This run uses the IHP SG13G2 PDK with a modified .lib file. The gates' delay, capacitance and power values were changed, so the results differ from those of the original IHP SG13G2. The other PDK files (.lef, .gds, wire RC) are unchanged.

<file path="src/rtl/etm_mac8.sv">
// Multiply-accumulate stage using the 8x8 error-tolerant multiplier (ETM) product rule.
// Sums N_TAPS products per kernel and hands the sum downstream over valid/ready.
module etm_mac8 #(
    parameter int unsigned N_TAPS = 9,
    parameter int unsigned ACC_W  = 24,
    parameter bit          SAT    = 1'b1
) (
    input  logic             clk,
    input  logic             rst,
    input  logic             in_valid,
    output logic             in_ready,
    input  logic [7:0]       in_a,
    input  logic [7:0]       in_b,
    output logic             out_valid,
    input  logic             out_ready,
    output logic [ACC_W-1:0] out_sum,
    output logic             busy
);

    localparam logic [7:0] NTapsW  = 8'(N_TAPS);
    localparam logic [7:0] LastTap = 8'(N_TAPS - 1);

    typedef enum logic [1:0] {StRun, StDrain, StHold} state_e;

    state_e             state_q, state_d;
    logic [7:0]         tap_q, tap_d;
    logic [15:0]        p_q;
    logic               pv_q;
    logic [ACC_W-1:0]   acc_q, acc_d;

    logic               accept;
    logic               handshake;
    logic [3:0]         ah, al, bh, bl, lo_or;
    logic [7:0]         lo_part, lo_exact, hi_exact;
    logic [15:0]        prod;
    logic [ACC_W:0]     sum_ext;

    assign ah = in_a[7:4];
    assign al = in_a[3:0];
    assign bh = in_b[7:4];
    assign bl = in_b[3:0];
    assign lo_or    = al | bl;
    assign lo_exact = {4'b0, al} * {4'b0, bl};
    assign hi_exact = {4'b0, ah} * {4'b0, bh};

    // Low byte is approximated from the highest set bit of the OR of the low nibbles.
    always_comb begin
        lo_part = 8'h00;
        if (lo_or[3])      lo_part = 8'hFF;
        else if (lo_or[2]) lo_part = 8'h7F;
        else if (lo_or[1]) lo_part = 8'h3F;
        else if (lo_or[0]) lo_part = 8'h1F;
        if (ah == 4'd0 && bh == 4'd0) prod = {8'h00, lo_exact};
        else                          prod = {hi_exact, lo_part};
    end

    assign in_ready  = (state_q == StRun) && (tap_q < NTapsW);
    assign accept    = in_valid && in_ready;
    assign out_valid = (state_q == StHold);
    assign handshake = out_valid && out_ready;
    assign out_sum   = acc_q;
    assign busy      = (state_q != StRun) || (tap_q != 8'd0);

    assign sum_ext = {1'b0, acc_q} + {{(ACC_W - 15){1'b0}}, p_q};

    always_comb begin
        state_d = state_q;
        tap_d   = tap_q;
        acc_d   = acc_q;
        if (pv_q) begin
            // Saturated value stays all-ones: any further add overflows again.
            if (SAT && sum_ext[ACC_W]) acc_d = '1;
            else                       acc_d = sum_ext[ACC_W-1:0];
        end
        unique case (state_q)
            StRun: begin
                if (accept) begin
                    tap_d = tap_q + 8'd1;
                    if (tap_q == LastTap) state_d = StDrain;
                end
            end
            StDrain: begin
                if (pv_q) state_d = StHold;
            end
            StHold: begin
                if (handshake) begin
                    acc_d   = '0;
                    tap_d   = 8'd0;
                    state_d = StRun;
                end
            end
            default: state_d = StRun;
        endcase
    end

    always_ff @(posedge clk or posedge rst) begin
        if (rst) begin
            state_q <= StRun;
            tap_q   <= 8'd0;
            p_q     <= 16'd0;
            pv_q    <= 1'b0;
            acc_q   <= '0;
        end else begin
            state_q <= state_d;
            tap_q   <= tap_d;
            pv_q    <= accept;
            if (accept) p_q <= prod;
            acc_q   <= acc_d;
        end
    end

endmodule

</file>
<file path="config.mk">
export PLATFORM = ihp-sg13g2
export DESIGN_NAME = etm_mac8
export DESIGN_NICKNAME = d
export VERILOG_FILES = /design/src/rtl/etm_mac8.sv
export SDC_FILE = /design/constraint.sdc
export NUM_CORES = 1
export LEC_CHECK = 0
export BUFFER_PORTS_ARGS = -buffer_cell sg13g2_buf_1
export CELL_PAD_IN_SITES_DETAIL_PLACEMENT = 0
export CELL_PAD_IN_SITES_GLOBAL_PLACEMENT = 1
export CORE_UTILIZATION = 47
export DETAILED_ROUTE_END_ITERATION = 10
export GPL_ROUTABILITY_DRIVEN = 1
export HOLD_SLACK_MARGIN = 0.12
export LIB_FILES = /design/modified/sg13g2_stdcell_typ_1p20V_25C.lib
export MAX_ROUTING_LAYER = Metal4
export PLACE_DENSITY = 0.92
export SYNTH_ARGS = -nofsm -noshare
export SYNTH_HDL_FRONTEND = slang
export SYNTH_SLANG_ARGS = --single-unit
</file>
<file path="constraint.sdc">
create_clock -name clk -period 3.2 [get_ports clk]
set_input_delay 0.96 -clock clk [delete_from_list [all_inputs] [get_ports clk]]
set_output_delay 0.96 -clock clk [all_outputs]
set_load 0.02 [all_outputs]
</file>
<file path="ihp-sg13g2_excerpts/config.mk">
# From ihp-sg13g2/config.mk (excerpt)
# A value set with ?= is a default, which the design's own settings replace.
export DONT_USE_CELLS += \
sg13g2_lgcp_1 \
sg13g2_sighold \
sg13g2_slgcp_1 \
sg13g2_dfrbp_2
export IO_PLACER_V ?= Metal2
export IO_PLACER_H ?= Metal3
export MIN_ROUTING_LAYER    ?= Metal2
export MAX_ROUTING_LAYER    ?= Metal5
</file>
<file path="ihp-sg13g2_excerpts/tech.lef">
# From ihp-sg13g2/lef/sg13g2_tech.lef (excerpt)
LAYER Metal1
  TYPE ROUTING ;
  DIRECTION HORIZONTAL ;
  PITCH 0.42 ;
  WIDTH 0.16 ;
END Metal1
LAYER Metal2
  TYPE ROUTING ;
  DIRECTION VERTICAL ;
  PITCH 0.48 ;
  WIDTH 0.20 ;
END Metal2
LAYER Metal3
  TYPE ROUTING ;
  DIRECTION HORIZONTAL ;
  PITCH 0.42 ;
  WIDTH 0.20 ;
END Metal3
LAYER Metal4
  TYPE ROUTING ;
  DIRECTION VERTICAL ;
  PITCH 0.48 ;
  WIDTH 0.20 ;
END Metal4
LAYER Metal5
  TYPE ROUTING ;
  DIRECTION HORIZONTAL ;
  PITCH 0.42 ;
  WIDTH 0.20 ;
END Metal5
# From ihp-sg13g2/lef/sg13g2_stdcell.lef (excerpt)
SITE CoreSite
  CLASS CORE ;
  SIZE 0.48 BY 3.78 ;
END CoreSite
</file>
<file path="ihp-sg13g2_excerpts/setRC.tcl">
# From ihp-sg13g2/setRC.tcl (excerpt)
# kohm/um and pF/um, for estimates until the routed wires are extracted.
set_layer_rc -layer Metal2 -resistance 2.53519E-03 -capacitance 1.69121E-04
set_layer_rc -layer Metal3 -resistance 1.54329E-03 -capacitance 1.82832E-04
set_layer_rc -layer Metal4 -resistance 6.31424E-04 -capacitance 1.66454E-04
set_layer_rc -layer Metal5 -resistance 6.84051E-04 -capacitance 8.57431E-05
set_wire_rc -signal -resistance 2.07259E-03 -capacitance 1.73072E-04
set_wire_rc -clock -resistance 2.48603E-03 -capacitance 1.44812E-04
</file>
<file path="ihp-sg13g2_excerpts/modified/cells.lib">
/* modified .lib: these are not the original PDK's values */
/* An excerpt, not the whole library; the values are the modified ones that the flow read. Cells:
   for some kinds of gate, the type with the most instances after synthesis of the first run. Some
   cells of the worst setup path after layout of the first run are included. Some of that path's
   arcs have their delay table, with only the index points near the path's slews and loads. Of an
   arc's conditions, only those that set its delay on the path are kept. The other tables are
   samples, cut to their first index points. Other cells, attributes and tables are omitted. */
/* /design/modified/sg13g2_stdcell_typ_1p20V_25C.lib (modified) */
library (sg13g2_stdcell_typ_1p20V_25C) {
  delay_model : table_lookup;
  capacitive_load_unit (1,pf);
  leakage_power_unit : "1pW";
  time_unit : "1ns";
  voltage_unit : "1V";
  nom_voltage : 1.2;
  power_lut_template (POWER_7x7ds1) {
    variable_1 : input_transition_time;
    variable_2 : total_output_net_capacitance;
  }
  lu_table_template (TIMING_DELAY_7x7ds1) {
    variable_1 : input_net_transition;
    variable_2 : total_output_net_capacitance;
  }
  power_lut_template (passive_POWER_7x1ds1) {
    variable_1 : input_transition_time;
  }
  cell (sg13g2_a21oi_1) {
    area : 9.072;
    cell_leakage_power : 70.9757;
    pin (Y) {
      direction : "output";
      function : "!((A1*A2)+B1)";
      max_capacitance : 0.3;
    }
    pin (A1) {
      direction : "input";
      capacitance : 0.00244128;
      rise_capacitance : 0.0024186;
      fall_capacitance : 0.00246396;
    }
    pin (A2) {
      direction : "input";
      capacitance : 0.00247009;
      rise_capacitance : 0.00250761;
      fall_capacitance : 0.00243256;
    }
    pin (B1) {
      direction : "input";
      capacitance : 0.00233141;
      rise_capacitance : 0.00238853;
      fall_capacitance : 0.00227431;
    }
  }
  cell (sg13g2_a221oi_1) {
    area : 14.5152;
    pin (Y) {
      direction : "output";
      function : "!((A1*A2)+(B1*B2)+C1)";
      max_capacitance : 0.3;
      timing () {
        related_pin : "B1";
        timing_sense : negative_unate;
        timing_type : combinational;
        when : "(A1 * !A2 * B2 * !C1)";
        cell_fall (TIMING_DELAY_7x7ds1) {
          index_1 ("0.174, 0.3294");
          index_2 ("0.001, 0.0234");
          values ( \
            "0.170292, 0.385385", \
            "0.219224, 0.48952" \
          );
        }
      }
    }
    pin (A1) {
      direction : "input";
      capacitance : 0.00240291;
      rise_capacitance : 0.00238241;
      fall_capacitance : 0.0024234;
    }
    pin (A2) {
      direction : "input";
      capacitance : 0.002432;
      rise_capacitance : 0.00247112;
      fall_capacitance : 0.00239289;
    }
    pin (B1) {
      direction : "input";
      capacitance : 0.00236887;
      rise_capacitance : 0.00236213;
      fall_capacitance : 0.00237561;
    }
    pin (B2) {
      direction : "input";
      capacitance : 0.00244668;
      rise_capacitance : 0.00249905;
      fall_capacitance : 0.00239431;
    }
    pin (C1) {
      direction : "input";
      capacitance : 0.00231328;
      rise_capacitance : 0.00237603;
      fall_capacitance : 0.00225053;
    }
  }
  cell (sg13g2_and2_1) {
    area : 9.072;
    cell_leakage_power : 107.336;
    pin (X) {
      direction : "output";
      function : "(A*B)";
      max_capacitance : 0.3;
      timing () {
        related_pin : "A";
        timing_sense : positive_unate;
        timing_type : combinational;
        cell_rise (TIMING_DELAY_7x7ds1) {
          index_1 ("0.0186, 0.0966");
          index_2 ("0.001, 0.0234");
          values ( \
            "0.0822089, 0.167502", \
            "0.122124, 0.208624" \
          );
        }
      }
    }
    pin (A) {
      direction : "input";
      capacitance : 0.00226288;
      rise_capacitance : 0.00226449;
      fall_capacitance : 0.00226126;
    }
    pin (B) {
      direction : "input";
      capacitance : 0.00225715;
      rise_capacitance : 0.00230465;
      fall_capacitance : 0.00220964;
    }
  }
  cell (sg13g2_buf_1) {
    area : 7.2576;
    cell_leakage_power : 101.492;
    pin (X) {
      direction : "output";
      function : "A";
      max_capacitance : 0.3;
      timing () {
        related_pin : "A";
        timing_sense : positive_unate;
        timing_type : combinational;
        cell_rise (TIMING_DELAY_7x7ds1) {
          index_1 ("0.0966, 0.174, 0.3294");
          index_2 ("0.0234, 0.039, 0.0648");
          values ( \
            "0.22235, 0.287384, 0.394388", \
            "0.254461, 0.319371, 0.426556", \
            "0.302029, 0.366817, 0.473518" \
          );
        }
      }
    }
    pin (A) {
      direction : "input";
      capacitance : 0.00172018;
      rise_capacitance : 0.00174247;
      fall_capacitance : 0.00169788;
    }
  }
  cell (sg13g2_dfrbpq_1) {
    area : 48.9888;
    cell_leakage_power : 387.992;
    pin (Q) {
      direction : "output";
      function : "IQ";
      max_capacitance : 0.3;
      timing () {
        related_pin : "CLK";
        timing_sense : non_unate;
        timing_type : rising_edge;
        cell_rise (TIMING_DELAY_7x7ds1) {
          index_1 ("0.0186, 0.0966");
          index_2 ("0.001, 0.0234, 0.039, 0.0648");
          values ( \
            "0.143807, 0.203832, 0.243682, 0.309803", \
            "0.178372, 0.238926, 0.278883, 0.344674" \
          );
        }
      }
    }
    pin (CLK) {
      direction : "input";
      capacitance : 0.00193878;
      rise_capacitance : 0.00207854;
      fall_capacitance : 0.00177571;
      internal_power () {
        rise_power (passive_POWER_7x1ds1) {
          index_1 ("0.0186, 0.0966, 0.174");
          values ( \
            "0.0133666, 0.0128992, 0.0129311" \
          );
        }
      }
    }
    pin (D) {
      direction : "input";
      capacitance : 0.000993734;
      rise_capacitance : 0.000986671;
      fall_capacitance : 0.0010008;
    }
    pin (RESET_B) {
      direction : "input";
      capacitance : 0.00356066;
      rise_capacitance : 0.00356761;
      fall_capacitance : 0.00355487;
    }
    ff (IQ,IQN) {
      clear : "RESET_B'";
      clocked_on : "CLK";
      next_state : "D";
    }
  }
  cell (sg13g2_inv_1) {
    area : 5.4432;
    cell_leakage_power : 40.9521;
    pin (Y) {
      direction : "output";
      function : "!(A)";
      max_capacitance : 0.3;
    }
    pin (A) {
      direction : "input";
      capacitance : 0.00212191;
      rise_capacitance : 0.00216021;
      fall_capacitance : 0.00208363;
    }
  }
  cell (sg13g2_inv_2) {
    area : 7.2576;
    pin (Y) {
      direction : "output";
      function : "!(A)";
      max_capacitance : 0.6;
      timing () {
        related_pin : "A";
        timing_sense : negative_unate;
        timing_type : combinational;
        cell_rise (TIMING_DELAY_7x7ds1) {
          index_1 ("0.0966, 0.174, 0.3294");
          index_2 ("0.001, 0.0468");
          values ( \
            "0.0568913, 0.21415", \
            "0.0698418, 0.270577", \
            "0.0853016, 0.358427" \
          );
        }
      }
    }
    pin (A) {
      direction : "input";
      capacitance : 0.00419941;
      rise_capacitance : 0.00427454;
      fall_capacitance : 0.00412428;
    }
  }
  cell (sg13g2_mux2_1) {
    area : 18.144;
    cell_leakage_power : 248.802;
    pin (X) {
      direction : "output";
      function : "(!S*A0)+(S*A1)";
      max_capacitance : 0.3;
      timing () {
        related_pin : "A0";
        timing_sense : positive_unate;
        timing_type : combinational;
        cell_rise (TIMING_DELAY_7x7ds1) {
          index_1 ("0.0186, 0.0966, 0.174");
          index_2 ("0.001, 0.0234");
          values ( \
            "0.0863164, 0.163473", \
            "0.125117, 0.202637", \
            "0.151521, 0.230016" \
          );
        }
      }
    }
    pin (A0) {
      direction : "input";
      capacitance : 0.00255811;
      rise_capacitance : 0.00259717;
      fall_capacitance : 0.00251903;
    }
    pin (A1) {
      direction : "input";
      capacitance : 0.00265384;
      rise_capacitance : 0.00269275;
      fall_capacitance : 0.00261493;
    }
    pin (S) {
      direction : "input";
      capacitance : 0.00464629;
      rise_capacitance : 0.00468886;
      fall_capacitance : 0.00460371;
    }
  }
  cell (sg13g2_nand2_1) {
    area : 7.2576;
    cell_leakage_power : 54.4346;
    pin (Y) {
      direction : "output";
      function : "!(A*B)";
      max_capacitance : 0.3;
      timing () {
        related_pin : "A";
        timing_sense : negative_unate;
        timing_type : combinational;
        cell_rise (TIMING_DELAY_7x7ds1) {
          index_1 ("0.0186, 0.0966");
          index_2 ("0.001, 0.0234");
          values ( \
            "0.0336226, 0.128553", \
            "0.0646843, 0.191679" \
          );
        }
      }
      internal_power () {
        related_pin : "B";
        rise_power (POWER_7x7ds1) {
          index_1 ("0.0186, 0.0966");
          index_2 ("0.001, 0.0234, 0.039");
          values ( \
            "0.00203324, 0.00218702, 0.0021613", \
            "0.00187423, 0.00204513, 0.00205055" \
          );
        }
      }
    }
    pin (A) {
      direction : "input";
      capacitance : 0.00190471;
      rise_capacitance : 0.00193224;
      fall_capacitance : 0.00187719;
    }
    pin (B) {
      direction : "input";
      capacitance : 0.00196556;
      rise_capacitance : 0.00204338;
      fall_capacitance : 0.00188773;
    }
  }
  cell (sg13g2_nor2_1) {
    area : 7.2576;
    cell_leakage_power : 46.4372;
    pin (Y) {
      direction : "output";
      function : "!(A+B)";
      max_capacitance : 0.3;
    }
    pin (A) {
      direction : "input";
      capacitance : 0.00282783;
      rise_capacitance : 0.00280133;
      fall_capacitance : 0.00285434;
    }
    pin (B) {
      direction : "input";
      capacitance : 0.00271473;
      rise_capacitance : 0.00278328;
      fall_capacitance : 0.00264617;
    }
  }
  cell (sg13g2_nor3_2) {
    area : 16.3296;
    pin (Y) {
      direction : "output";
      function : "!(A+B+C)";
      max_capacitance : 0.6;
      timing () {
        related_pin : "A";
        timing_sense : negative_unate;
        timing_type : combinational;
        cell_rise (TIMING_DELAY_7x7ds1) {
          index_1 ("0.174, 0.3294");
          index_2 ("0.001, 0.0468");
          values ( \
            "0.15588, 0.459523", \
            "0.182517, 0.51518" \
          );
        }
      }
    }
    pin (A) {
      direction : "input";
      capacitance : 0.00535651;
      rise_capacitance : 0.00529534;
      fall_capacitance : 0.00541769;
    }
    pin (B) {
      direction : "input";
      capacitance : 0.00534917;
      rise_capacitance : 0.00534764;
      fall_capacitance : 0.0053507;
    }
    pin (C) {
      direction : "input";
      capacitance : 0.00518182;
      rise_capacitance : 0.00534113;
      fall_capacitance : 0.0050225;
    }
  }
  cell (sg13g2_o21ai_1) {
    area : 9.072;
    cell_leakage_power : 106.378;
    pin (Y) {
      direction : "output";
      function : "!((A1+A2)*B1)";
      max_capacitance : 0.3;
      timing () {
        related_pin : "A1";
        timing_sense : negative_unate;
        timing_type : combinational;
        cell_fall (TIMING_DELAY_7x7ds1) {
          index_1 ("0.0966, 0.174");
          index_2 ("0.001, 0.0234, 0.039");
          values ( \
            "0.071748, 0.173024, 0.2369", \
            "0.0880883, 0.202172, 0.268572" \
          );
        }
      }
      internal_power () {
        related_pin : "B1";
        rise_power (POWER_7x7ds1) {
          index_1 ("0.0186, 0.0966, 0.174");
          index_2 ("0.001, 0.0234");
          values ( \
            "0.00124282, 0.0016197", \
            "0.00113027, 0.00144649", \
            "0.00123908, 0.00134034" \
          );
        }
      }
    }
    pin (A1) {
      direction : "input";
      capacitance : 0.00229265;
      rise_capacitance : 0.00235564;
      fall_capacitance : 0.00222967;
    }
    pin (A2) {
      direction : "input";
      capacitance : 0.00227161;
      rise_capacitance : 0.00239873;
      fall_capacitance : 0.00214449;
    }
    pin (B1) {
      direction : "input";
      capacitance : 0.00218255;
      rise_capacitance : 0.00224374;
      fall_capacitance : 0.00212136;
    }
  }
  cell (sg13g2_or2_1) {
    area : 9.072;
    cell_leakage_power : 76.9797;
    pin (X) {
      direction : "output";
      function : "(A+B)";
      max_capacitance : 0.3;
      timing () {
        related_pin : "A";
        timing_sense : positive_unate;
        timing_type : combinational;
        cell_rise (TIMING_DELAY_7x7ds1) {
          index_1 ("0.0186, 0.0966, 0.174");
          index_2 ("0.001, 0.0234, 0.039");
          values ( \
            "0.072713, 0.15782, 0.213848", \
            "0.120654, 0.206436, 0.262533", \
            "0.151571, 0.238475, 0.294519" \
          );
        }
      }
    }
    pin (A) {
      direction : "input";
      capacitance : 0.00239469;
      rise_capacitance : 0.00238552;
      fall_capacitance : 0.00240384;
    }
    pin (B) {
      direction : "input";
      capacitance : 0.00222821;
      rise_capacitance : 0.00227849;
      fall_capacitance : 0.00217791;
    }
  }
  cell (sg13g2_xnor2_1) {
    area : 14.5152;
    cell_leakage_power : 97.3835;
    pin (Y) {
      direction : "output";
      function : "!(A^B)";
      max_capacitance : 0.3;
      timing () {
        related_pin : "A";
        timing_sense : non_unate;
        timing_type : combinational;
        cell_rise (TIMING_DELAY_7x7ds1) {
          index_1 ("0.0186, 0.0966");
          index_2 ("0.001, 0.0234");
          values ( \
            "0.0533082, 0.182687", \
            "0.080299, 0.214211" \
          );
        }
      }
    }
    pin (A) {
      direction : "input";
      capacitance : 0.00556557;
      rise_capacitance : 0.00559843;
      fall_capacitance : 0.00553271;
    }
    pin (B) {
      direction : "input";
      capacitance : 0.00503743;
      rise_capacitance : 0.00505851;
      fall_capacitance : 0.00501634;
    }
  }
}
</file>
(results with the modified .lib)
* Word level (Yosys, flattened, before mapping)
Index checks and enable logic that the tools add are counted.
Storage, ports and cells: output and inout bits 27, input port bits 20, register bits 51, logic and storage cells 48
Cells by class: reduce and logical (&&, ||, !) cells 13, multipliers 2, equal/unequal tests 7, order comparisons 1, bitwise operators 1, multiplexer cells 17, add/subtract/negate cells 2
Operators by type and width (count):
- $mux 24 | 4
- $add 24x16->25 | 1
- $mux 8 | 3
- $mul 4x4->8 | 2
- $mux 16 | 1
- $pmux 8 s2 | 1
- $add 8x1->8 const B | 1
- $eq 8x4->1 const B | 1
- $logic_not 4->1 | 2
- $lt 8x4->1 const B | 1
- $mux 2 | 4
- $reduce_bool 8->1 | 1
- $mux 7 | 1
- $mux 6 | 1
- $pmux 2 s3 | 1
- $mux 5 | 1
- $logic_and 1x1->1 | 4
- $ne 2x1->1 const B | 2
- $ne 2x2->1 const B | 2
- $or 4x4->4 | 1
- $reduce_and 4->1 | 1
- $reduce_bool 2->1 | 2
- $reduce_and 3->1 | 1
- $eq 2x1->1 const B | 1
- 3 further kinds | 3

* Longest topological paths before layout
Gate-level depths: netlist of the first run.
depth in word-level cells 6, mapped depth 13, mapped depth without buffers 10

* Worst setup path before layout of the first run
Ideal clock, no wire load.
path type input -> register, start point in in_b[2], end point reg p_q[7], arrival time 2661 ps, path buffers 1, stages on the path 11, path slack 427 ps, setup time 113 ps, data required time 3087 ps, cell sequence buf_1 > nand2_1 > xnor2_1 > xnor2_1 > xor2_1 > a221oi_1 > nor3_1 > o21ai_1 > o21ai_1 > a21oi_1 > a21o_1
Between the ends: longest elaborated chain between the ends 2
Ends and longest elaborated chain:
- start: declaration | line 13 | input logic [7:0] in_b,
- $mul 4x4->8 | line 43 | assign lo_exact = {4'b0, al} * {4'b0, bl};
- $mux 16 | line 53 | if (ah == 4'd0 && bh == 4'd0) prod = {8'h00, lo_exact};
- end signal: assignment | line 107 | if (accept) p_q <= prod;
- end: declaration | line 27 | logic [15:0] p_q;
Every way passes these cells. A chain may end at the register's enable or synchronous reset.

* Worst setup path in the final report of the first run
start point reg acc_q[10] (netlist: out_sum[10]), end point reg acc_q[1] (netlist: out_sum[1])
Between the ends: longest elaborated chain between the ends 5
Ends and longest elaborated chain:
- start: declaration | line 29 | logic [ACC_W-1:0] acc_q, acc_d;
- start signal: assignment | line 102 | acc_q <= '0;
- start signal: assignment | line 108 | acc_q <= acc_d;
- $add 24x16->25 (*) | line 64 | assign sum_ext = {1'b0, acc_q} + {{(ACC_W - 15){1'b0}}, p_q};
- $mux 24 (*) | line 72 | if (SAT && sum_ext[ACC_W]) acc_d = '1;
- $mux 24 (*) | line 70 | if (pv_q) begin
- $mux 24 | line 86 | if (handshake) begin
- $mux 24 (*) | line 75 | unique case (state_q)
- named net acc_d[1] | line 29
Mark *: on every way through the listed nets, which the timed path passes. The rest lies on a longest branch.

* Cells and area after synthesis of the first run, for the excerpt's cell types
Instances and area:
- nand2_1 | count 69, total area 500.8 um^2
- o21ai_1 | count 64, total area 580.6 um^2
- dfrbpq_1 | count 51, total area 2498.4 um^2
- a21oi_1 | count 45, total area 408.2 um^2
- nor2_1 | count 44, total area 319.3 um^2
- buf_1 | count 36, total area 261.3 um^2
- xnor2_1 | count 33, total area 479.0 um^2
- inv_1 | count 33, total area 179.6 um^2
- and2_1 | count 26, total area 235.9 um^2
- a221oi_1 | count 22, total area 319.3 um^2
- or2_1 | count 11, total area 99.8 um^2
- mux2_1 | count 4, total area 72.6 um^2
- nor3_2 | count 3, total area 49.0 um^2
- inv_2 | count 2, total area 14.5 um^2
- types not in the excerpt (20) | count 128, total area 1474.7 um^2
- all cells | count 571, total area 7493.1 um^2

* Cell delays on the worst setup path of the routed design of the first run
Extracted parasitics: loads include the wires, and delays are computed at the effective capacitance, not at the whole load.
Launch: path type register -> register, launch clock arrival 0.3535 ns
Arcs:
- dfrbpq_1 | timing arc CLK->Q, edges rise->rise, wire delay to the input 0.0000 ns, slew at the input 0.0653 ns, fanout 7, load 0.0304 pF, cell delay 0.2424 ns, arrival at the output 0.5959 ns
- nor2_2 | timing arc B->Y, edges rise->fall, wire delay to the input 0.0005 ns, slew at the input 0.1184 ns, fanout 4, load 0.0192 pF, cell delay 0.1196 ns, arrival at the output 0.7160 ns
- nor4_2 | timing arc A->Y, edges fall->rise, wire delay to the input 0.0002 ns, slew at the input 0.0833 ns, fanout 3, load 0.0124 pF, cell delay 0.2855 ns, arrival at the output 1.0016 ns
- a221oi_1 | timing arc B1->Y, edges rise->fall, wire delay to the input 0.0001 ns, slew at the input 0.2301 ns, fanout 6, load 0.0205 pF, cell delay 0.3927 ns, arrival at the output 1.3944 ns
- inv_2 | timing arc A->Y, edges fall->rise, wire delay to the input 0.0002 ns, slew at the input 0.3182 ns, fanout 1, load 0.0036 pF, cell delay 0.0994 ns, arrival at the output 1.4941 ns
- a221oi_1 | timing arc C1->Y, edges rise->fall, wire delay to the input 0.0000 ns, slew at the input 0.0951 ns, fanout 2, load 0.0145 pF, cell delay 0.1634 ns, arrival at the output 1.6575 ns
- nor3_2 | timing arc A->Y, edges fall->rise, wire delay to the input 0.0002 ns, slew at the input 0.2597 ns, fanout 6, load 0.0289 pF, cell delay 0.3654 ns, arrival at the output 2.0231 ns
- buf_1 | timing arc A->X, edges rise->rise, wire delay to the input 0.0001 ns, slew at the input 0.3140 ns, fanout 6, load 0.0259 pF, cell delay 0.3076 ns, arrival at the output 2.3308 ns
- buf_1 | timing arc A->X, edges rise->rise, wire delay to the input 0.0006 ns, slew at the input 0.1690 ns, fanout 7, load 0.0252 pF, cell delay 0.2596 ns, arrival at the output 2.5910 ns
- o21ai_1 | timing arc A1->Y, edges rise->fall, wire delay to the input 0.0004 ns, slew at the input 0.1631 ns, fanout 1, load 0.0043 pF, cell delay 0.1021 ns, arrival at the output 2.6935 ns
- a221oi_1 | timing arc A2->Y, edges fall->rise, wire delay to the input 0.0000 ns, slew at the input 0.0624 ns, fanout 1, load 0.0040 pF, cell delay 0.2840 ns, arrival at the output 2.9776 ns
At the end point: arrival time 2.9776 ns, data required time 3.3964 ns, path slack 0.4188 ns

(results with the modified .lib)
==> results.yml, run 1 <==
setup_path:
  worstSetupStartpointType: "flop"
  worstSetupPathType: "flop to flop"
  timing.reg2reg.setup_slack_ps: 420
  r2r-start: "out_sum[10]$_DFF_PP0_"
  path_depth: 10
  reg2reg_depth: 10
  critPathArrivalTime_ps: 2980
  buf_inv_stages_crit_path: 3
  cpPeakStageDelay_ps: 390
  path_delay_family: "compound AO/OA/AOI/OAI gates"
  worstPathRequired_ps: 3400
  regToRegEndpoint: "out_sum[1]$_DFF_PP0_"
  critical-path-slowest-cell: "a221oi_1"
  crit_fanout: 7
  path_cells: "nor2_2 > nor4_2 > a221oi_1 > inv_2 > a221oi_1 > nor3_2 > buf_1 > buf_1 > o21ai_1 > a221oi_1"
  cp_common_cell: "a221oi_1"
  critPathCaptureType: "flop"
floorplanning:
  dieWidth_um: 161.3
  area_of_the_placeable_core_sq_mm: 0.01569
  area_of_the_die_sq_mm: 0.02601
  rows: 33
  initial_utilization_pct: 47.77
  tap-cell-count: 0
  die_h_um: 161.3
  num_io_pins: 47
placement:
  placed_cells: 600
  dpl.hpwl_um: 10720
  globalplace.congestion: 0.6397
  count_of_buffers_inserted_at_the_top_level_ports: 46
  post_dp_cell_area_sq_mm: 0.007581
timing:
  finalHoldViolations: 0
  final_setup_fails: 0
  layout_min_cycle_time_ps: 2781
  timing.max_slew.rel_slack_pct: 76.77
  timing_max_transition_violations_final: 0
  timing.final.crit_share_pct: 86.91
  achievable-frequency_mhz: 359.6
  setup_total_negative_slack_ps: 0
  drv_fanout: 0
  worst_case_clock_skew_ps: 5.834
  grt_setup_unrepaired: "false"
  fin_hold_ws_ps: 279.3
  timing_worst_slew_pin_value_ps: 582.4
power:
  leakage_nw: 467.2
  ir_worst_vdd_v: 0.006778
  switching_power_mw: 1.042
  power_frac_clock_pct: 6.8
  power.share.switching_pct: 32.80
  power_frac_seq_pct: 54.2
  p_int_mw: 2.135
  power.density_mw_per_mm2: 409.7
  combPwrFrac_pct: 39.0
grt:
  track_usage_pct: 9.837
  grt_antenna_before_repair: 0
  grt_start_max_net_pins: 9
  grt_pass1_vias: 3911
  grt_overflow_total: 0
  grt_first_pass_wirelength_um: 22440
synthesis:
  synth.yosys.seq_area_share_pct: 33.34
  syn_area_sq_mm: 0.007493
  yosys-top-cells-area: "dfrbpq_1, o21ai_1, nand2_1, xnor2_1, a21oi_1"
  yosysTopAreaCellShare_pct: 33.34
  synthDistinctLibCells: 34
  synth_warnings: 1
  syn-num-nets: 591
  synth.avg_cell_area_sq_um: 13.12
  synthCells: 571
  synth_area_leader_cell: "dfrbpq_1"
  ys_ff_latch: 51
detailed_routing:
  initialDrtViolationCount: 283
  route.detailed.drc: 0
  via_count: 3916
  wire_per_inst_um: 21.67
  viasPerCell: 6.378
  route.layer.metal2.wl_um: 7002
  detailedRoute.firstPassIterationCount: 4
  ant_nets: 0
  route.final.wire_length_um: 13300
  dr_wl_metal3_um: 5947
  dr_wl_metal4_um: 353
clock_tree:
  cts_hold_buf: 0
  cts_inserted_buffers: 9
  clk_slew_on_worst_s_h_paths_ps: 70
  cts.sinks: 51
  htree_levels: 3
  cts_resized: 0
  cts.repair_timing.setup_buffer_count: 0
  tritoncts_clock_tree: "done"
  root_buffer: "buf_4"
  cts-root-to-sink-buffers: 2
  insertion_delay_ps: 360
final_layout:
  layout-drive-gt1-share_pct: 4.723
  post-route-cell-area_sq_mm: 0.007757
  finalNetCount: 631
  most_frequent_standard_cell_in_the_layout_excluding_fill_and_tap_cells: "buf_1"
  flow.area_growth_from_synthesis_pct: 3.511
  antenna_cells: 0
  core_occupancy_in_the_finished_layout_pct: 49.44
  finalNonFillerCells: 614
  final_cell_mix: "buf_1, nand2_1, o21ai_1, dfrbpq_1, a21oi_1"
worst_hold_path:
  worst_hold_startpoint: "tap_q[6]$_DFFE_PP0P_"
  whs_endpoint: "tap_q[6]$_DFFE_PP0P_"
  whs_path_depth: 1
  hp-class: "flop to flop"
outcome:
  status: "complete, no violations"
flow_run:
  timing.max_cap.violations: 0
power groups by stage:
stage | Sequential (mW) | Clock (mW) | Combinational, mW
global placement | 1.73 | 0 | 1.19
finish | 1.72 | 0.215 | 1.24
floorplan | 1.72 | 0 | 1.01
global route | 1.76 | 0.252 | 1.40
CTS | 1.73 | 0.225 | 1.24
detailed placement | 1.75 | 0 | 1.23
metal layers:
layer	share of wire [%]	vias to the layer above	track usage (%)
Metal4	2.7	0	0.03497
Metal1	-	2061	-
Metal3	45	76	10.83
Metal5	0	-	-
Metal2	53	1779	18.34
cell type report:
class,instances,area (sq um)
sequential,51,2498
clock buffer,14,176.0
multi-input combinational,431,4286
inverter,35,194.1
fill,978,7931
timing repair buffer,83,602.4
Yosys cell counts, drive strengths merged:
library cell and n:
or3 2, nor3 16, a22oi 10, and3 3, and2 26, a21oi 48
nand2b 13, mux2 4, o21ai 64, nor4 9, nand4 6, dfrbpq 51
nor2 47, nand3b 8, a21o 8, nand2 69, inv 35, buf 54
a221oi 22, or2 11, nor2b 8, nand3 14, xor2 10, xnor2 33
state kept, by name, indices dropped and copies added, names as in the netlist:
register,flops
state_q,2
pv_q,1
tap_q,8
out_sum,24
p_q,16
worst reg2reg max path: stages, from the launching register on:
cell and delay [ps]:
dfrbpq_1 240, nor2_2 120, nor4_2 290, a221oi_1 390, inv_2 100, a221oi_1 160
nor3_2 370, buf_1 310, buf_1 260, o21ai_1 100, a221oi_1 280
through the flow:
step | total power, mW | setup slack [ps]
6_report | 3.178 | 418.8
5_1_grt | 3.421 | 122.6
4_1_cts | 3.190 | 472.5
3_5_place_dp | 2.980 | 219.0
3_3_place_gp | 2.923 | 332.8
2_1_floorplan | 2.730 | 426.6
worst max-delay path by stage:
stage	start	to	slack, ps
after CTS	p_q[10]$_DFFE_PP0P_	out_sum[1]$_DFF_PP0_	470
after floorplan	in_b[2]	p_q[7]$_DFFE_PP0P_	430
after global routing	p_q[6]$_DFFE_PP0P_	out_sum[15]$_DFF_PP0_	120
final	out_sum[10]$_DFF_PP0_	out_sum[1]$_DFF_PP0_	420
after global placement	in_b[1]	p_q[7]$_DFFE_PP0P_	330
after detailed placement	in_b[2]	p_q[7]$_DFFE_PP0P_	220
kinds of logic after synthesis:
group           after synthesis  share of synthesized area [%]
mux                           4                         0.9686
compound gates              152                          20.84
flops                        51                          33.34
xor+xnor                     43                          8.330
simple gates                232                          27.05
buf+inv                      89                          9.468
(Power assumes the default switching activity.)
==> inputs of run 2 (changes only) <==
CORE_UTILIZATION = 50   (was 47)
PLACE_DENSITY = 0.95   (was 0.92)
clock period = 3.4 ns   (was 3.2 ns; I/O delays follow)
(results with the modified .lib)
==> results.yml, run 2 (same netlist as run 1, synthesis figures left out) <==
outcome:
  status: "complete, no violations"
detailed_routing:
  ant_nets: 0
  route.final.wire_length_um: 13210
  initialDrtViolationCount: 316
  wire_per_inst_um: 21.59
  top_layer_used: "Metal4"
  route.detailed.drc: 0
  viasPerCell: 6.417
  route.layer.metal2.wl_um: 6942
  via_count: 3927
  dr_wl_metal4_um: 390
  detailedRoute.firstPassIterationCount: 4
  dr_wl_metal3_um: 5878
timing:
  finalHoldViolations: 0
  timing.max_slew.rel_slack_pct: 76.53
  final_setup_fails: 0
  layout_min_cycle_time_ps: 2822
  timing_worst_slew_pin_value_ps: 588.5
  setup_total_negative_slack_ps: 0
  worst_case_clock_skew_ps: 9.701
  drv_fanout: 0
  grt_setup_unrepaired: "false"
  timing.final.crit_share_pct: 83.00
  timing_max_transition_violations_final: 0
  achievable-frequency_mhz: 354.4
worst_hold_path:
  hp-class: "flop to flop"
placement:
  dpl.hpwl_um: 10690
  placed_cells: 598
  globalplace.congestion: 0.6382
  count_of_buffers_inserted_at_the_top_level_ports: 46
clock_tree:
  clk_slew_on_worst_s_h_paths_ps: 70
  cts-root-to-sink-buffers: 2
  cts_resized: 0
  root_buffer: "buf_4"
  htree_levels: 3
  cts_hold_buf: 0
  cts.sinks: 51
  cts_inserted_buffers: 9
  insertion_delay_ps: 350
  tritoncts_clock_tree: "done"
  cts.repair_timing.setup_buffer_count: 0
floorplanning:
  area_of_the_placeable_core_sq_mm: 0.01475
  num_io_pins: 47
  rows: 32
  area_of_the_die_sq_mm: 0.02478
  die_h_um: 157.4
  dieWidth_um: 157.4
  tap-cell-count: 0
  initial_utilization_pct: 50.81
setup_path:
  critPathArrivalTime_ps: 3020
  worstSetupStartpointType: "flop"
  critPathCaptureType: "flop"
  path_cells: "nand3_1 > a21oi_1 > a221oi_1 > inv_2 > a221oi_1 > nor3_2 > nand2b_1 > nor2_1 > a221oi_1"
  path_delay_family: "compound AO/OA/AOI/OAI gates"
  timing.reg2reg.setup_slack_ps: 580
  cp_common_cell: "a221oi_1"
  crit_fanout: 8
  buf_inv_stages_crit_path: 1
  cpPeakStageDelay_ps: 600
  critical-path-slowest-cell: "a221oi_1"
  worstSetupPathType: "flop to flop"
  worstPathRequired_ps: 3600
final_layout:
  finalNonFillerCells: 612
  multiInputGateArea_sq_mm: 0.004286
  final_cell_mix: "buf_1, nand2_1, o21ai_1, dfrbpq_1, a21oi_1"
  most_frequent_standard_cell_in_the_layout_excluding_fill_and_tap_cells: "buf_1"
  antenna_cells: 0
  layout-drive-gt1-share_pct: 4.739
  largest_register_ffs: 24
  flow.area_growth_from_synthesis_pct: 3.317
  finalNetCount: 629
  register_area_sq_mm: 0.002498
  fillerInstances: 892
power:
  p_int_mw: 2.011
  ir_worst_vdd_v: 0.005676
  power.share.switching_pct: 32.86
  combPwrFrac_pct: 39.4
  power_frac_clock_pct: 6.5
  leakage_nw: 414.6
  power_frac_seq_pct: 54.1
  switching_power_uw: 984.6
  power.density_mw_per_mm2: 387.0
grt:
  track_usage_pct: 10.24
  grt_pass1_vias: 3856
  grt_start_max_net_pins: 9
  grt_overflow_total: 0
  grt_antenna_before_repair: 0
  grt_first_pass_wirelength_um: 22080
flow_run:
  timing.max_cap.violations: 0
-- run 2: changes by cell type in the layout (fill, tap and decap cells not counted), sizes merged --
cell,delta
buf,-2
-- run 2: power groups by stage --
stage               clock (mW)  sequential, mW  combinational (mW)
floorplan                    0            1.61               0.955
global placement             0            1.63                1.12
detailed placement           0            1.64                1.17
CTS                      0.205            1.62                1.18
global route             0.225            1.66                1.33
finish                   0.195            1.62                1.18
-- run 2: layout make-up --
type                    count  area share [%]
repair buffers             81           7.593
flip-flops and latches     51           32.27
clock buffers              14           2.273
inverters                  35           2.508
multi-input cells         431           55.36
-- run 2: routing by layer --
metal	GRT usage, %	up-vias
Metal1	-	2061
Metal5	-	-
Metal4	0.1661	0
Metal2	18.77	1771
Metal3	11.44	95
-- run 2: worst paths after layout --
kind | startpoint | to | depth (start not counted)
setup reg to reg | out_sum[5]$_DFF_PP0_ | out_sum[12]$_DFF_PP0_ | 9
min in group asynchronous | rst | out_sum[19]$_DFF_PP0_ | 2
setup / recovery | out_sum[5]$_DFF_PP0_ | out_sum[12]$_DFF_PP0_ | 9
hold reg to reg | tap_q[5]$_DFFE_PP0P_ | tap_q[5]$_DFFE_PP0P_ | 1
max in group asynchronous | rst | p_q[11]$_DFFE_PP0P_ | 4
hold / removal | tap_q[5]$_DFFE_PP0P_ | tap_q[5]$_DFFE_PP0P_ | 1
-- run 2: stage by stage --
stage / setup slack (ps) / area, sq um / hold WS [ps] / utilization, % / power, mW
after floorplan: 566.6 / 7493 / 244.1 / - / 2.569
after global placement: 439.9 / 7566 / 260.0 / 51.30 / 2.749
after detailed placement: 296.0 / 7566 / 262.0 / 51.30 / 2.808
after global routing: 257.9 / 7742 / 294.4 / 52.50 / 3.219
after CTS: 627.6 / 7742 / 280.4 / 52.50 / 3.000
final: 577.9 / 7742 / 276.5 / 52.50 / 2.996
==> inputs of run 3 (changes only) <==
CORE_UTILIZATION = 42   (was 50)
PLACE_DENSITY = 0.87   (was 0.95)
clock period = 2.3 ns   (was 3.4 ns; I/O delays follow)
(results with the modified .lib)
==> results.yml, run 3 (same netlist as run 1, synthesis figures left out) <==
detailed_routing:
  detailedRoute.firstPassIterationCount: 4
  via_count: 4362
  route.final.wire_length_um: 15160
  route.layer.metal2.wl_um: 8079
  ant_nets: 0
  route.detailed.drc: 0
  initialDrtViolationCount: 240
  dr_wl_metal3_um: 6515
  wire_per_inst_um: 20.54
  dr_wl_metal4_um: 562
  viasPerCell: 5.911
final_layout:
  final_cell_mix: "buf_1, o21ai_1, nand2_1, nor2_1, dfrbpq_1"
  fillerInstances: 1026
  antenna_cells: 0
  flow.area_growth_from_synthesis_pct: 18.60
  layout-drive-gt1-share_pct: 12.33
  finalNetCount: 755
  most_frequent_standard_cell_in_the_layout_excluding_fill_and_tap_cells: "buf_1"
  largest_register_ffs: 24
  finalNonFillerCells: 738
outcome:
  status: "complete, but fails checks"
  failed_checks: "negative setup slack"
grt:
  grt_pass1_vias: 4271
  track_usage_pct: 9.993
  grt_antenna_before_repair: 0
  grt_overflow_total: 0
  grt_start_max_net_pins: 9
  grt_first_pass_wirelength_um: 24760
floorplanning:
  dieWidth_um: 168.6
  die_h_um: 168.6
  num_io_pins: 47
  initial_utilization_pct: 43.85
  tap-cell-count: 0
  rows: 34
  area_of_the_die_sq_mm: 0.02842
  area_of_the_placeable_core_sq_mm: 0.01709
timing:
  timing.final.crit_share_pct: 106.5
  achievable-frequency_mhz: 408.3
  setup_total_negative_slack_ps: -727.6
  drv_fanout: 0
  layout_min_cycle_time_ps: 2449
  timing_max_transition_violations_final: 0
  fin_ws_ps: -149.3
  timing_worst_slew_pin_value_ps: 369.7
  grt_setup_unrepaired: "true"
  worst_case_clock_skew_ps: 12.76
  timing.max_slew.rel_slack_pct: 85.26
  final_setup_fails: 13
  finalHoldViolations: 0
placement:
  count_of_buffers_inserted_at_the_top_level_ports: 46
  dpl.hpwl_um: 12090
  pre_cts_ws_ps: -245.7
  globalplace.congestion: 0.6350
  placed_cells: 707
power:
  ir_worst_vdd_v: 0.006740
  power.density_mw_per_mm2: 545.9
  leakage_nw: 495.2
setup_path:
  critPathCaptureType: "flop"
  critPathArrivalTime_ps: 2690
  reg2reg_depth: 12
  crit_fanout: 4
  worstPathRequired_ps: 2540
  worstSetupStartpointType: "flop"
  worstSetupPathType: "flop to flop"
flow_run:
  timing.max_cap.violations: 0
clock_tree:
  cts-root-to-sink-buffers: 2
  tritoncts_clock_tree: "done"
  root_buffer: "buf_4"
  clk_slew_on_worst_s_h_paths_ps: 70
  cts_inserted_buffers: 9
  htree_levels: 3
  cts.sinks: 51
  insertion_delay_ps: 360
worst_hold_path:
  hp-class: "flop to flop"
  whs_path_depth: 1
## run 3: changes by cell type in the layout (fill, tap and decap cells not counted), moves of 10 or more
cell | before | now
buf_1 | 81 | 183
buf_2 | 5 | 25
dfrbpq_1 | 51 | 41
dfrbpq_2 | 0 | 10
nand2_1 | 69 | 58
nand2_2 | 0 | 11
## run 3: per-layer routing
layer | up-vias | track usage (%) | part of all wire (%)
Metal5 | - | - | 0
Metal4 | 0 | 0.1285 | 3.7
Metal2 | 1967 | 18.36 | 53
Metal3 | 95 | 11.14 | 43
Metal1 | 2300 | - | -
## run 3: critical path: stages (launching register included)
cell and delay [ps]:
dfrbpq_2 190, nor2_2 140, buf_2 170, nor2_2 60
a221oi_1 160, buf_2 230, buf_8 140, a221oi_1 160
nor4_2 320, a21o_1 350, mux2_1 210, a21oi_2 130
nor3_2 70
## run 3: area by class of cell
cell class              count  area, sq um  share of cell area, %
inverters                  35        197.8                  2.225
multi-input cells         431         4402                  49.53
clock buffers              14        176.0                  1.980
flip-flops and latches     51         2517                  28.32
repair buffers            207         1595                  17.95
## run 3: where the power goes
| part | switching (mW) | internal [mW] |
|---|---|---|
| sequential | 0.221 | 2.14 |
| clock | 0.158 | 0.138 |
| combinational | 1.24 | 0.958 |
| total | 1.62 | 3.23 |
## run 3: per-stage QoR
stage	hold slack (ps)	util (%)	power [mW]	area, sq um
2_1_floorplan	244.1	-	3.807	7619
3_3_place_gp	259.8	49.32	4.284	8428
3_5_place_dp	263.9	49.32	4.392	8428
4_1_cts	280.7	50.94	4.755	8705
5_1_grt	289.3	52.01	5.217	8887
6_report	277.9	52.01	4.851	8887
## run 3: final timing paths
path,startpoint,end,slack [ps]
max reg2reg,p_q[10]$_DFFE_PP0P_,out_sum[15]$_DFF_PP0_,-150
max in group asynchronous,rst,out_sum[21]$_DFF_PP0_,910
min in group asynchronous,rst,p_q[13]$_DFFE_PP0P_,760
max,p_q[10]$_DFFE_PP0P_,out_sum[15]$_DFF_PP0_,-150
min reg2reg,tap_q[4]$_DFFE_PP0P_,tap_q[4]$_DFFE_PP0P_,280
min,tap_q[4]$_DFFE_PP0P_,tap_q[4]$_DFFE_PP0P_,280
## run 3: timing repair
action / in CTS / in global routing
pin swaps: 16 / 25
gates cloned: 0 / 0
setup endpoints to repair: 23 / 25
resized for setup: 14 / 26
setup buffers: 6 / 12
hold buffers: 0 / 0
